<file path="src/rtl/seq_det_ctrl.sv">
// Sequencing controller for the serial pattern detector: programmable target/quota,
// fill of the shift window, overlapping match counting and run completion.
module seq_det_ctrl #(
  parameter int               W       = 4,
  parameter int               CNT_W   = 8,
  parameter logic [W-1:0]     DEF_PAT = 4'b1101
) (
  input  logic             clk,
  input  logic             rst,
  input  logic             cfg_valid,
  input  logic [W-1:0]     cfg_pattern,
  input  logic [CNT_W-1:0] cfg_count,
  input  logic             start,
  input  logic             abort,
  input  logic             data,
  input  logic             data_valid,
  output logic             busy,
  output logic             match,
  output logic [CNT_W-1:0] match_cnt,
  output logic             done,
  output logic             cfg_ready
);

  localparam int FW = (W > 2) ? $clog2(W) : 1;

  typedef enum logic [1:0] {
    IDLE = 2'd0,
    FILL = 2'd1,
    RUN  = 2'd2,
    DONE = 2'd3
  } state_t;

  state_t           state_q, state_d;
  logic [W-2:0]     sh_q, sh_d;
  logic [FW-1:0]    fill_q, fill_d;
  logic [W-1:0]     pat_q, pat_d;
  logic [CNT_W-1:0] quota_q, quota_d;
  logic [CNT_W-1:0] cnt_q, cnt_d;
  logic             match_q, match_d;
  logic             done_q, done_d;
  logic             busy_q, busy_d;
  logic             ready_q, ready_d;
  logic [W-1:0]     window;
  logic [CNT_W-1:0] cnt_inc;

  assign window  = {sh_q, data};
  assign cnt_inc = cnt_q + CNT_W'(1);

  // State register and all registered outputs
  always_ff @(posedge clk or posedge rst) begin
    if (rst) begin
      state_q <= IDLE;
      sh_q    <= '0;
      fill_q  <= '0;
      pat_q   <= DEF_PAT;
      quota_q <= CNT_W'(1);
      cnt_q   <= '0;
      match_q <= 1'b0;
      done_q  <= 1'b0;
      busy_q  <= 1'b0;
      ready_q <= 1'b1;
    end else begin
      state_q <= state_d;
      sh_q    <= sh_d;
      fill_q  <= fill_d;
      pat_q   <= pat_d;
      quota_q <= quota_d;
      cnt_q   <= cnt_d;
      match_q <= match_d;
      done_q  <= done_d;
      busy_q  <= busy_d;
      ready_q <= ready_d;
    end
  end

  // Next-state, datapath and output decode
  always_comb begin
    state_d = state_q;
    sh_d    = sh_q;
    fill_d  = fill_q;
    pat_d   = pat_q;
    quota_d = quota_q;
    cnt_d   = cnt_q;
    match_d = 1'b0;
    done_d  = 1'b0;

    case (state_q)
      IDLE: begin
        if (cfg_valid) begin
          pat_d   = cfg_pattern;
          // A zero quota would never complete, so it is treated as one.
          quota_d = (cfg_count == '0) ? CNT_W'(1) : cfg_count;
        end else begin
          pat_d   = pat_q;
        end
        if (start) begin
          state_d = FILL;
          sh_d    = '0;
          fill_d  = '0;
          cnt_d   = '0;
        end else begin
          state_d = IDLE;
        end
      end
      FILL: begin
        if (abort) begin
          state_d = IDLE;
        end else if (data_valid) begin
          sh_d   = window[W-2:0];
          fill_d = fill_q + FW'(1);
          if (fill_q == FW'(W - 2)) begin
            state_d = RUN;
          end else begin
            state_d = FILL;
          end
        end else begin
          state_d = FILL;
        end
      end
      RUN: begin
        // Abort wins over a match landing in the same cycle.
        if (abort) begin
          state_d = IDLE;
        end else if (data_valid) begin
          sh_d = window[W-2:0];
          if (window == pat_q) begin
            match_d = 1'b1;
            cnt_d   = cnt_inc;
            if (cnt_inc == quota_q) begin
              done_d  = 1'b1;
              state_d = DONE;
            end else begin
              state_d = RUN;
            end
          end else begin
            state_d = RUN;
          end
        end else begin
          state_d = RUN;
        end
      end
      DONE: begin
        state_d = IDLE;
      end
      default: begin
        state_d = IDLE;
      end
    endcase
  end

  assign busy_d  = (state_d == FILL) || (state_d == RUN);
  assign ready_d = (state_d == IDLE);

  assign busy      = busy_q;
  assign match     = match_q;
  assign match_cnt = cnt_q;
  assign done      = done_q;
  assign cfg_ready = ready_q;

endmodule

</file>
<file path="config.mk">
export PLATFORM = asap7
export DESIGN_NAME = seq_det_ctrl
export DESIGN_NICKNAME = d
export VERILOG_FILES = /design/src/rtl/seq_det_ctrl.sv
export SDC_FILE = /design/constraint.sdc
export NUM_CORES = 1
export LEC_CHECK = 0
export ABC_AREA = 1
export ABC_CLOCK_PERIOD_IN_PS = 410
export BUFFER_PORTS_ARGS = -buffer_cell BUFx2_ASAP7_75t_R
export CAP_MARGIN = 5
export CORE_MARGIN = 0.5
export CORE_UTILIZATION = 30
export CORNER = BC
export DETAILED_ROUTE_END_ITERATION = 8
export GPL_ROUTABILITY_DRIVEN = 1
export PLACE_DENSITY = 0.52
export SLEW_MARGIN = 10
export SYNTH_ARGS = -nofsm -noshare
export SYNTH_HDL_FRONTEND = slang
export SYNTH_SLANG_ARGS = --single-unit
</file>
<file path="constraint.sdc">
# times in ps, capacitances in fF
create_clock -name clk -period 410 [get_ports clk]
set_clock_uncertainty 10 [all_clocks]
set_input_delay 41 -clock clk [delete_from_list [all_inputs] [get_ports clk]]
set_output_delay 41 -clock clk [all_outputs]
set_load 1 [all_outputs]
</file>
==> results by group, run 1 <==
Run status
  – Status: finished, final reports clean

Die
  – Die Wd: roughly 11 um
  – Die Span Y: 10.6 um
  – Core Rows: 35
  – DIE AREA: 112 sq um
  – Ports: 31
  – Core Region: 89.8 sq um
  – Initial core utilization: 0.307

Critical path
  – Worst path max stage delay: 68 ps
  – Worst reg2reg path depth: 10
  – Reg-to-reg critical path endpoint: busy
  – CP required: 425 ps
  – CP max FO: 7
  – Startpoint Class: register
  – CP Class: reg2reg
  – Worst reg2reg path startpoint: match_cnt[0]
  – Setup crit end kind: register
  – CP max-delay cell: DFFASRHQNx1
  – WP data arrival: 259 ps
  – R2R setup slack: approximately 170 ps
  – CP Cell Sequence: NOR2x2 -> NAND2x2 -> NOR3x1 -> NAND2x1 -> NAND2x1 -> NOR2x1 -> OAI21x1 -> OAI21x1 -> AOI21x1 -> NOR2x2

STA
  – Final min period: 243 ps
  – Setup TNS: 0 ps
  – Fmax achieved: 4110 MHz
  – Period utilization: 0.593
  – Final Max Tran Viols: 0
  – Unrepaired setup endpoints after global routing: no
  – Hold Vio Cnt, Final: 0
  – Slew at the pin closest to its max-slew limit: 113 ps
  – Rel. slew slack: 0.647
  – Final hold slack: 5.32 ps
  – Final setup fails: 0

Yosys
  – Xor/xnor share of the synthesized area: 0.0651
  – Post-synthesis compound-gate area fraction: 0.171
  – Yosys top cell area share: 0.426
  – Simple-gate share of the synthesized area: 0.255
  – Count of cell types in the netlist: 28
  – Adder-Cell Fraction of Synth Area: 0
  – Mapped Area: between 20 and 30 sq um
  – Largest family of logic cells by synthesized area: simple AND/OR/NAND/NOR gates
  – Synth Register Bits: 31
  – Area leader, netlist: DFFASRHQNx1
  – Mapped Avg Cell Area: 0.139 sq um
  – Area contributors post-synth: DFFASRHQNx1, INVx1, NAND2x1
  – Sequential area share after synthesis: 0.426
  – Synth warnings: 1
  – Cell count after synthesis: 198

Clocking
  – Insertion delay to the later sink of the worst-skew pair: 37 ps
  – Root buf cell: BUFx2
  – Post-CTS Setup Repair Bufs: 0
  – TritonCTS clock tree: built
  – Clock Tree Buf Depth: 2
  – Post_cts resized: 0
  – Clk slew on worst S/H paths: 23 ps
  – H-tree Lvls: 2
  – CTS Buf Count: 5
  – Hold-fix buffers, CTS: 0
  – CTS sink cnt: 31

Worst hold path
  – Hold Path Depth: 3
  – WHS Endpoint: quota_q[0]
  – Worst min path class: in2reg
  – Hold Crit Start: cfg_count[0]

Finish
  – Final core occ: 0.374
  – Final net count: 282
  – Non-filler cells, final: 334
  – Area occupied by registers: between 10 and 15 sq um
  – # fillers: 494
  – Antenna diodes: 0
  – Area occupied by multi-input gates: 13.5 sq um
  – Synth-to-Final Area Change: 21.7%
  – Share of cells above drive strength 1: 0.273

Drt
  – Total Routed Length: roughly 480 um
  – WL/cell: 1.43 um
  – Initial drt markers: between 60 and 70
  – Post-route DRC violation count: 0
  – Vias per std cell: 5.40
  – Routed via count: between 1500 and 2000
  – DR pass1 iterations: 2
  – Routed Antenna Nets: 0

Placed design
  – RD Place Congestion: 0.547
  – Detail Placement HPWL: 375 um
  – IO Port Bufs: 30
  – Placed Cells incl. Taps: 326

Pwr
  – Leakage Power: 15.8 nW
  – Peak VDD IR: 2.65 mV
  – PD cells: 14100 nW/um^2
  – Pwr Total: 471 uW

Global route
  – M3 usage: 0.106
  – GR peak layer: M2
  – Vias in the first global route: approximately 1700
  – GR Overflow Total: 0
  – M4 GRT Util: 0.0207
  – First-pass GRT wire length: 794 um
  – Pin count of the biggest net entering global routing: 32
  – GR Util M2: 0.136
  – Total track usage: 0.0567

Job
  – MaxCap Viol Count: 0
-- synth_stat cells --
| master | instances |
|---|---|
| INVx1 | 37 |
| DFFASRHQNx1 | 31 |
| NAND2x1 | 18 |
| AO21x1 | 16 |
| AND3x1 | 13 |
| NOR2x1 | 12 |
| AO32x1 | 8 |
| OAI21x1 | 8 |
| OA21x2 | 7 |
| AND2x2 | 5 |
| NOR2x2 | 5 |
| XNOR2x2 | 5 |
| AOI21x1 | 4 |
| NOR3x1 | 4 |
| XOR2x2 | 4 |
| NAND2x2 | 3 |
| NAND3x1 | 3 |
| OR4x1 | 3 |
| INVx2 | 2 |
| XOR2x1 | 2 |
| AND2x4 | 1 |
| AO22x1 | 1 |
| AOI22x1 | 1 |
| BUFx12f | 1 |
| BUFx2 | 1 |
| BUFx6f | 1 |
| OR2x2 | 1 |
| TIEHIx1 | 1 |
-- how the worst max path moves through the flow --
stage	startpoint	to	slack [ps]
after global placement	match_cnt[0]	busy	174
final	match_cnt[0]	busy	167
after global routing	match_cnt[0]	busy	157
after detailed placement	match_cnt[0]	busy	170
after CTS	match_cnt[0]	busy	167
after floorplan	match_cnt[1]	cfg_ready	197
-- cell usage in the layout (no fill, tap or decap) --
cell type    synthesis  routed
NAND2x1             18      18
NOR2x1              12      12
AO32x1               8       8
XOR2x1               2       2
NAND2x2              3       3
OR2x2                1       1
BUFx8                0       1
BUFx2                1      35
OAI21x1              8       8
AOI21x1              4       4
INVx3                0       1
INVx1               37      37
XNOR2x2              5       5
INVx2                2       2
AO21x1              16      16
NAND3x1              3       3
TIEHIx1              1      31
BUFx12               0       1
AOI22x1              1       1
NOR2x2               5       5
DFFASRHQNx1         31      31
NOR3x1               4       4
BUFx3                0       1
OR4x1                3       3
XOR2x2               4       4
AO22x1               1       1
OA21x2               7       7
AND2x2               5       5
AND3x1              13      13
AND2x4               1       1
-- per-layer routing --
metal / up-vias / routed length [um]
M4: 17 / 31
M1: 735 / -
M3: 71 / 219
M2: 982 / 216
M5: 0 / 11
M7: - / 0
M6: 0 / 0
-- critical path: cells and delay by family (launching register included) --
family | cells | cell delay, ps
AOI/OAI and AO/OA | 3 | 35
and+or+nand+nor | 7 | 114
DFF | 1 | 68
-- kinds of logic after synthesis --
kind of cell,count (synthesis)
XOR/XNOR,11
AND/OR/NAND/NOR,68
flip-flops,31
other,1
buffers and inverters,42
AO/OA/AOI/OAI,45
-- sequential cells by signal, summed over array words and instances (netlist names) --
| name | cells |
|---|---|
| match_cnt | 8 |
| done | 1 |
| match | 1 |
| state_q | 2 |
| quota_q | 8 |
| cfg_ready | 1 |
| pat_q | 4 |
| fill_q | 2 |
| busy | 1 |
| sh_q | 3 |
-- through the flow --
| stage | setup slack [ps] | area [sq um] |
|---|---|---|
| floorplan | 197 | 28.9 |
| global placement | 174 | 32.7 |
| detailed placement | 170 | 32.7 |
| CTS | 167 | 33.5 |
| global route | 157 | 33.5 |
| finish | 167 | 33.5 |
-- cell type report --
type / instances / share of cell area
sequential: 31 / 0.350
multi-input combinational: 124 / 0.404
clock inverter: 1 / 0.00217
timing repair buffer: 31 / 0.0678
clock buffer: 7 / 0.0230
inverter: 39 / 0.0517
tie: 31 / 0.0404
tap: 70 / 0.0608
-- power by group --
part           internal, mW  switching, mW  leakage [nW]
Sequential            0.147         0.0292          3.42
Clock                0.0450         0.0415         0.647
Combinational         0.102          0.107          11.8
Total                 0.294          0.178          15.8
Note: power is estimated with default switching activity, not from simulation.
==> run 2: changes to the inputs <==
--- a/config.mk
+++ b/config.mk
@@ -6,7 +6,7 @@
 export NUM_CORES = 1
 export LEC_CHECK = 0
 export ABC_AREA = 1
-export ABC_CLOCK_PERIOD_IN_PS = 410
+export ABC_CLOCK_PERIOD_IN_PS = 240
 export BUFFER_PORTS_ARGS = -buffer_cell BUFx2_ASAP7_75t_R
 export CAP_MARGIN = 5
 export CORE_MARGIN = 0.5
==> constraint.sdc (replaced) <==
# times in ps, capacitances in fF
create_clock -name clk -period 240 [get_ports clk]
set_clock_uncertainty 10 [all_clocks]
set_input_delay 24 -clock clk [delete_from_list [all_inputs] [get_ports clk]]
set_output_delay 24 -clock clk [all_outputs]
set_load 1 [all_outputs]
==> run 2 against run 1 <==
Net effect: core utilization rose by 2.4 points; combinational power is 83% higher; register-to-register slack got worse by 160 ps; clock-buffer cell count unchanged; critical path depth is the same; sequential cell count stayed put; total power rose by 74%; sequential share of layout area decreased by 2.1 points; worst hold slack worse by 4.9 ps; sequential power up 70%; critical endpoint unchanged.
==> results by group, run 2 (synthesis results as in run 1) <==
Pwr
  – Leakage Power: 17.6 nW (+11%)
  – PD cells: 23000 nW/um^2 (+64%)
  – Peak VDD IR: 3.76 mV (+42%)

Finish
  – Final core occ: 0.398 (+0.0240)
  – Antenna diodes: 0 (unchanged)
  – Synth-to-Final Area Change: 29.6%
  – Most frequent cells in the layout: BUFx2, INVx1, DFFASRHQNx1, TIEHIx1, NAND2x1
  – Final net count: 311 (+10%)
  – # fillers: 472 (-4.5%)
  – Share of cells above drive strength 1: 0.342 (+0.0697)
  – Leading cell type in the layout, fill and taps excluded: BUFx2

STA
  – Setup TNS: 0 ps (unchanged)
  – Slew at the pin closest to its max-slew limit: 114 ps (+0.704 ps)
  – Final min period: 230 ps (-13.7 ps)
  – Rel. slew slack: 0.644 (-0.00220)
  – Unrepaired setup endpoints after global routing: no
  – Final setup fails: 0 (unchanged)
  – Fmax achieved: 4360 MHz (+6.0%)
  – Final Max Tran Viols: 0 (unchanged)
  – Period utilization: 0.957 (+0.363)
  – Hold Vio Cnt, Final: 0 (unchanged)

Critical path
  – CP required: 254 ps (-171 ps)
  – Startpoint Class: register
  – Setup crit end kind: register
  – WP data arrival: 244 ps (-15 ps)
  – CP max FO: 5 (-2)
  – CP Class: reg2reg

Drt
  – Total Routed Length: 505 um (+5.4%)
  – WL/cell: 1.40 um (-2.7%)
  – Routed via count: 1923 (+6.5%)
  – DR pass1 iterations: 4 (+2)
  – Routed Antenna Nets: 0 (unchanged)
  – Vias per std cell: 5.31 (-1.7%)
  – Post-route DRC violation count: 0 (unchanged)
  – Initial drt markers: 31 (-53%)

Clocking
  – TritonCTS clock tree: built
  – Post-CTS Setup Repair Bufs: 0 (unchanged)
  – Root buf cell: BUFx2
  – H-tree Lvls: 2 (unchanged)
  – Insertion delay to the later sink of the worst-skew pair: 37 ps (about the same)
  – CTS sink cnt: 31 (unchanged)
  – Clk slew on worst S/H paths: 22 ps (about the same)
  – Post_cts resized: 0 (unchanged)
  – CTS Buf Count: 5 (unchanged)
  – Hold-fix buffers, CTS: 21 (+21)
  – Clock Tree Buf Depth: 2 (unchanged)

Die
  – Initial core utilization: 0.307 (unchanged)
  – Ports: 31 (unchanged)
  – Die Span Y: 10.6 um (unchanged)
  – DIE AREA: 112 sq um (unchanged)
  – Die Wd: 10.6 um (unchanged)
  – Core Rows: 35 (unchanged)
  – Core Region: 89.8 sq um (unchanged)

Global route
  – Vias in the first global route: 1838 (+6.6%)
  – GR Overflow Total: 0 (unchanged)
  – First-pass GRT wire length: 829 um (+4.4%)
  – Total track usage: 0.0589 (+0.00215)
  – Pin count of the biggest net entering global routing: 17 (-47%)

Worst hold path
  – Worst min path class: in2async

Placed design
  – IO Port Bufs: 30 (unchanged)
  – Detail Placement HPWL: 404 um (+7.5%)
  – RD Place Congestion: 0.540 (-1.3%)

Run status
  – Status: finished, final reports clean

Job
  – MaxCap Viol Count: 0 (unchanged)
run 2: path summary, 6_finish.rpt:
check	slack [ps]	end	startpoint	cells past startpoint
worst max-delay path	10	busy	match_cnt[0]	10
worst min-delay path	0.4	sh_q[0]	rst	2
worst max register to register	10	busy	match_cnt[0]	10
worst min register to register	29	fill_q[1]	fill_q[1]	1
max in group asynchronous	160	match_cnt[3]	rst	3
min in group clk	3	quota_q[3]	cfg_count[3]	3
run 2: area by class of cell:
| cell class | instances | area (sq um) | share of cell area |
|---|---|---|---|
| Multi-Input combinational cell | 124 | 13.5 | 0.379 |
| Tie cell | 31 | 1.36 | 0.0380 |
| Inverter | 39 | 1.74 | 0.0486 |
| Clock buffer | 7 | 0.773 | 0.0216 |
| Tap cell | 70 | 2.04 | 0.0572 |
| Timing Repair Buffer | 60 | 4.51 | 0.126 |
| Sequential cell | 31 | 11.8 | 0.329 |
run 2: stage by stage:
step                      hold slack [ps]  total power, mW  setup WS (ps)  area [sq um]  cells
after floorplan                      16.9            0.619           27.1          28.9    228
after global placement               29.3            0.677           16.2          33.4    334
after detailed placement             29.7            0.677           12.4          33.4    334
after CTS                           0.484            0.828           9.54          35.7    362
after global routing                0.173            0.855           1.68          35.7    362
final                               0.396            0.822           10.4          35.7    362
run 2: per-layer routing:
| metal | vias to the layer above | routed length (um) | GRT usage |
|---|---|---|---|
| M1 | 791 | - | - |
| M2 | 1061 | 225 | 0.142 |
| M3 | 58 | 246 | 0.114 |
| M4 | 13 | 25 | 0.0185 |
| M5 | 0 | 7 | 0.0132 |
| M6 | 0 | 0 | 0 |
| M7 | - | 0 | 0 |
run 2: power by group:
| part | internal [mW] | switching, mW |
|---|---|---|
| clock | 0.0747 | 0.0659 |
| combinational | 0.190 | 0.192 |
| sequential | 0.251 | 0.0475 |
run 2: critical path: stages (launching register included):
cell and delay, ps:
DFFASRHQNx1 60, NOR2x2 21, NAND2x2 23, NOR3x1 21, NAND2x1 16, NAND2x1 9, NOR2x1 12, OAI21x1 10
OAI21x1 13, AOI21x1 13, NOR2x2 8
==> run 3: changes to the inputs <==
--- a/config.mk
+++ b/config.mk
@@ -6,7 +6,6 @@
 export NUM_CORES = 1
 export LEC_CHECK = 0
 export ABC_AREA = 1
-export ABC_CLOCK_PERIOD_IN_PS = 240
 export BUFFER_PORTS_ARGS = -buffer_cell BUFx2_ASAP7_75t_R
 export CAP_MARGIN = 5
 export CORE_MARGIN = 0.5
==> constraint.sdc (replaced) <==
# times in ps, capacitances in fF
create_clock -name clk -period 240 [get_ports clk]
set_clock_uncertainty 10 [all_clocks]
set_input_delay 36 -clock clk [delete_from_list [all_inputs] [get_ports clk]]
set_output_delay 36 -clock clk [all_outputs]
set_load 1 [all_outputs]
==> run 3 against run 2 <==
Net effect: wire length is 3.0% lower; fmax is 0.36% lower; core utilization is 1.2 points lower; sequential cell count stayed put.
==> results by group, run 3 (synthesis results as in run 1) <==
Global route
  – GR Overflow Total: 0 (unchanged)
  – First-pass GRT wire length: 801 um (-3.4%)
  – Pin count of the biggest net entering global routing: 17 (unchanged)
  – Total track usage: 0.0571 (-0.00175)
  – Vias in the first global route: 1758 (-4.4%)

Finish
  – Final net count: 296 (-4.8%)
  – Share of cells above drive strength 1: 0.307 (-0.0356)
  – # fillers: 469 (-0.64%)
  – Antenna diodes: 0 (unchanged)
  – Synth-to-Final Area Change: 25.6%
  – Leading cell type in the layout, fill and taps excluded: BUFx2
  – Non-filler cells, final: 347 (-4.1%)
  – Final core occ: 0.385 (-0.0122)
  – Design area: 34.6 sq um (-3.1%)
  – Most frequent cells in the layout: BUFx2, INVx1, DFFASRHQNx1, TIEHIx1, NAND2x1

Drt
  – Initial drt markers: 31 (unchanged)
  – Uppermost routed layer: M5
  – Total Routed Length: 490 um (-3.0%)
  – WL M2: 219 um (-2.7%)
  – Post-route DRC violation count: 0 (unchanged)
  – Vias per std cell: 5.38 (+1.3%)
  – DR pass1 iterations: 3 (-1)
  – WL/cell: 1.41 um (+1.2%)
  – Detail Route M4 WL: 28 um (+12%)
  – M3 routed WL: 232 um (-5.7%)
  – Routed Antenna Nets: 0 (unchanged)
  – Routed via count: 1867 (-2.9%)

Placed design
  – Place WS: 12.4 ps (unchanged)
  – Detail Placement HPWL: 404 um (unchanged)
  – Cell Area, Placed: 33.4 sq um (unchanged)
  – RD Place Congestion: 0.540 (unchanged)
  – IO Port Bufs: 30 (unchanged)
  – Placed Cells incl. Taps: 334 (unchanged)

Worst hold path
  – Worst min path class: in2reg
  – Hold Crit Start: abort

Critical path
  – Setup crit end kind: register
  – CP required: 254 ps (about the same)
  – Startpoint Class: register
  – CP Class: reg2reg
  – WP data arrival: 245 ps (about the same)
  – CP Cell Sequence: NOR2x2 -> NAND2x2 -> NOR3x1 -> NAND2x1 -> NAND2x1 -> NOR2x1 -> OAI21x1 -> OAI21x1 -> AOI21x1 -> NOR2x2
  – Worst reg2reg path startpoint: match_cnt[0]
  – Critical Path Start: match_cnt[0]
  – CP max-delay cell: DFFASRHQNx1
  – Worst path max stage delay: 61 ps (about the same)
  – CP max FO: 5 (unchanged)

STA
  – Final hold slack: 5.33 ps (+4.93 ps)
  – Hold Vio Cnt, Final: 0 (unchanged)
  – Fmax achieved: 4340 MHz (-0.36%)
  – Rel. slew slack: 0.644 (about the same)
  – Unrepaired setup endpoints after global routing: no
  – Final min period: 230 ps (+0.832 ps)
  – Setup TNS: 0 ps (unchanged)
  – Period utilization: 0.960 (+0.00347)
  – Slew at the pin closest to its max-slew limit: 114 ps (+0.182 ps)
  – Worst Slack Setup Final: 9.56 ps (-0.832 ps)
  – Final Max Tran Viols: 0 (unchanged)
  – Final setup fails: 0 (unchanged)

Pwr
  – PD cells: 23500 nW/um^2 (+2.1%)
  – Leakage Power: 17.0 nW (-3.8%)
  – Pwr Total: 813 uW (-0.99%)
  – Peak VDD IR: 3.75 mV (-0.19%)

Clocking
  – CTS sink cnt: 31 (unchanged)
  – Clock Tree Buf Depth: 2 (unchanged)
  – Hold-fix buffers, CTS: 3 (-86%)
  – H-tree Lvls: 2 (unchanged)
  – Clk slew on worst S/H paths: 23 ps (about the same)
  – Post_cts resized: 0 (unchanged)
  – Root buf cell: BUFx2
  – Post-CTS Setup Repair Bufs: 0 (unchanged)
  – TritonCTS clock tree: built
  – Insertion delay to the later sink of the worst-skew pair: 37 ps (about the same)
  – CTS Buf Count: 5 (unchanged)

Die
  – Core Rows: 35 (unchanged)
  – Die Wd: 10.6 um (unchanged)
  – Die Span Y: 10.6 um (unchanged)
  – Core Region: 89.8 sq um (unchanged)
  – Ports: 31 (unchanged)
  – DIE AREA: 112 sq um (unchanged)
  – Initial core utilization: 0.307 (unchanged)

Job
  – MaxCap Viol Count: 0 (unchanged)

Run status
  – Status: finished, final reports clean
run 3: cell types whose count changed in the layout (fill, tap and decap cells not counted), sizes merged:
cell  before  now
BUF       67   52
run 3: area by class of cell:
cell class              count  area [sq um]  share of cell area
tie cells                  31          1.36              0.0392
flip-flops and latches     31          11.8               0.340
well taps                  70          2.04              0.0590
repair buffers             45          3.41              0.0986
multi-input cells         124          13.5               0.391
inverters                  39          1.74              0.0501
clock buffers               7         0.773              0.0223
run 3: power by group:
group / internal [mW] / total, mW / switching (mW)
sequential: 0.251 / 0.299 / 0.0474
combinational: 0.184 / 0.373 / 0.190
clock: 0.0747 / 0.141 / 0.0667
run 3: layer usage:
metal,track usage,vias up
M2,0.141,1035
M5,0.0139,0
M4,0.0196,14
M3,0.106,57
M6,0,0
M7,0,-
M1,-,761
run 3: path summary, 6_finish.rpt:
check	to	slack [ps]	cells after the start
max in group asynchronous	busy	149	3
hold reg to reg	fill_q[1]	29	1
setup reg to reg	busy	10	10
min in group asynchronous	sh_q[0]	12	2
setup / recovery	busy	10	10
hold / removal	state_q[1]	5	3
run 3: worst max-delay path, delay by kind of cell (launching register included):
kind / cells / cell delay, ps
simple gates: 7 / 109
flops: 1 / 61
compound gates: 3 / 35
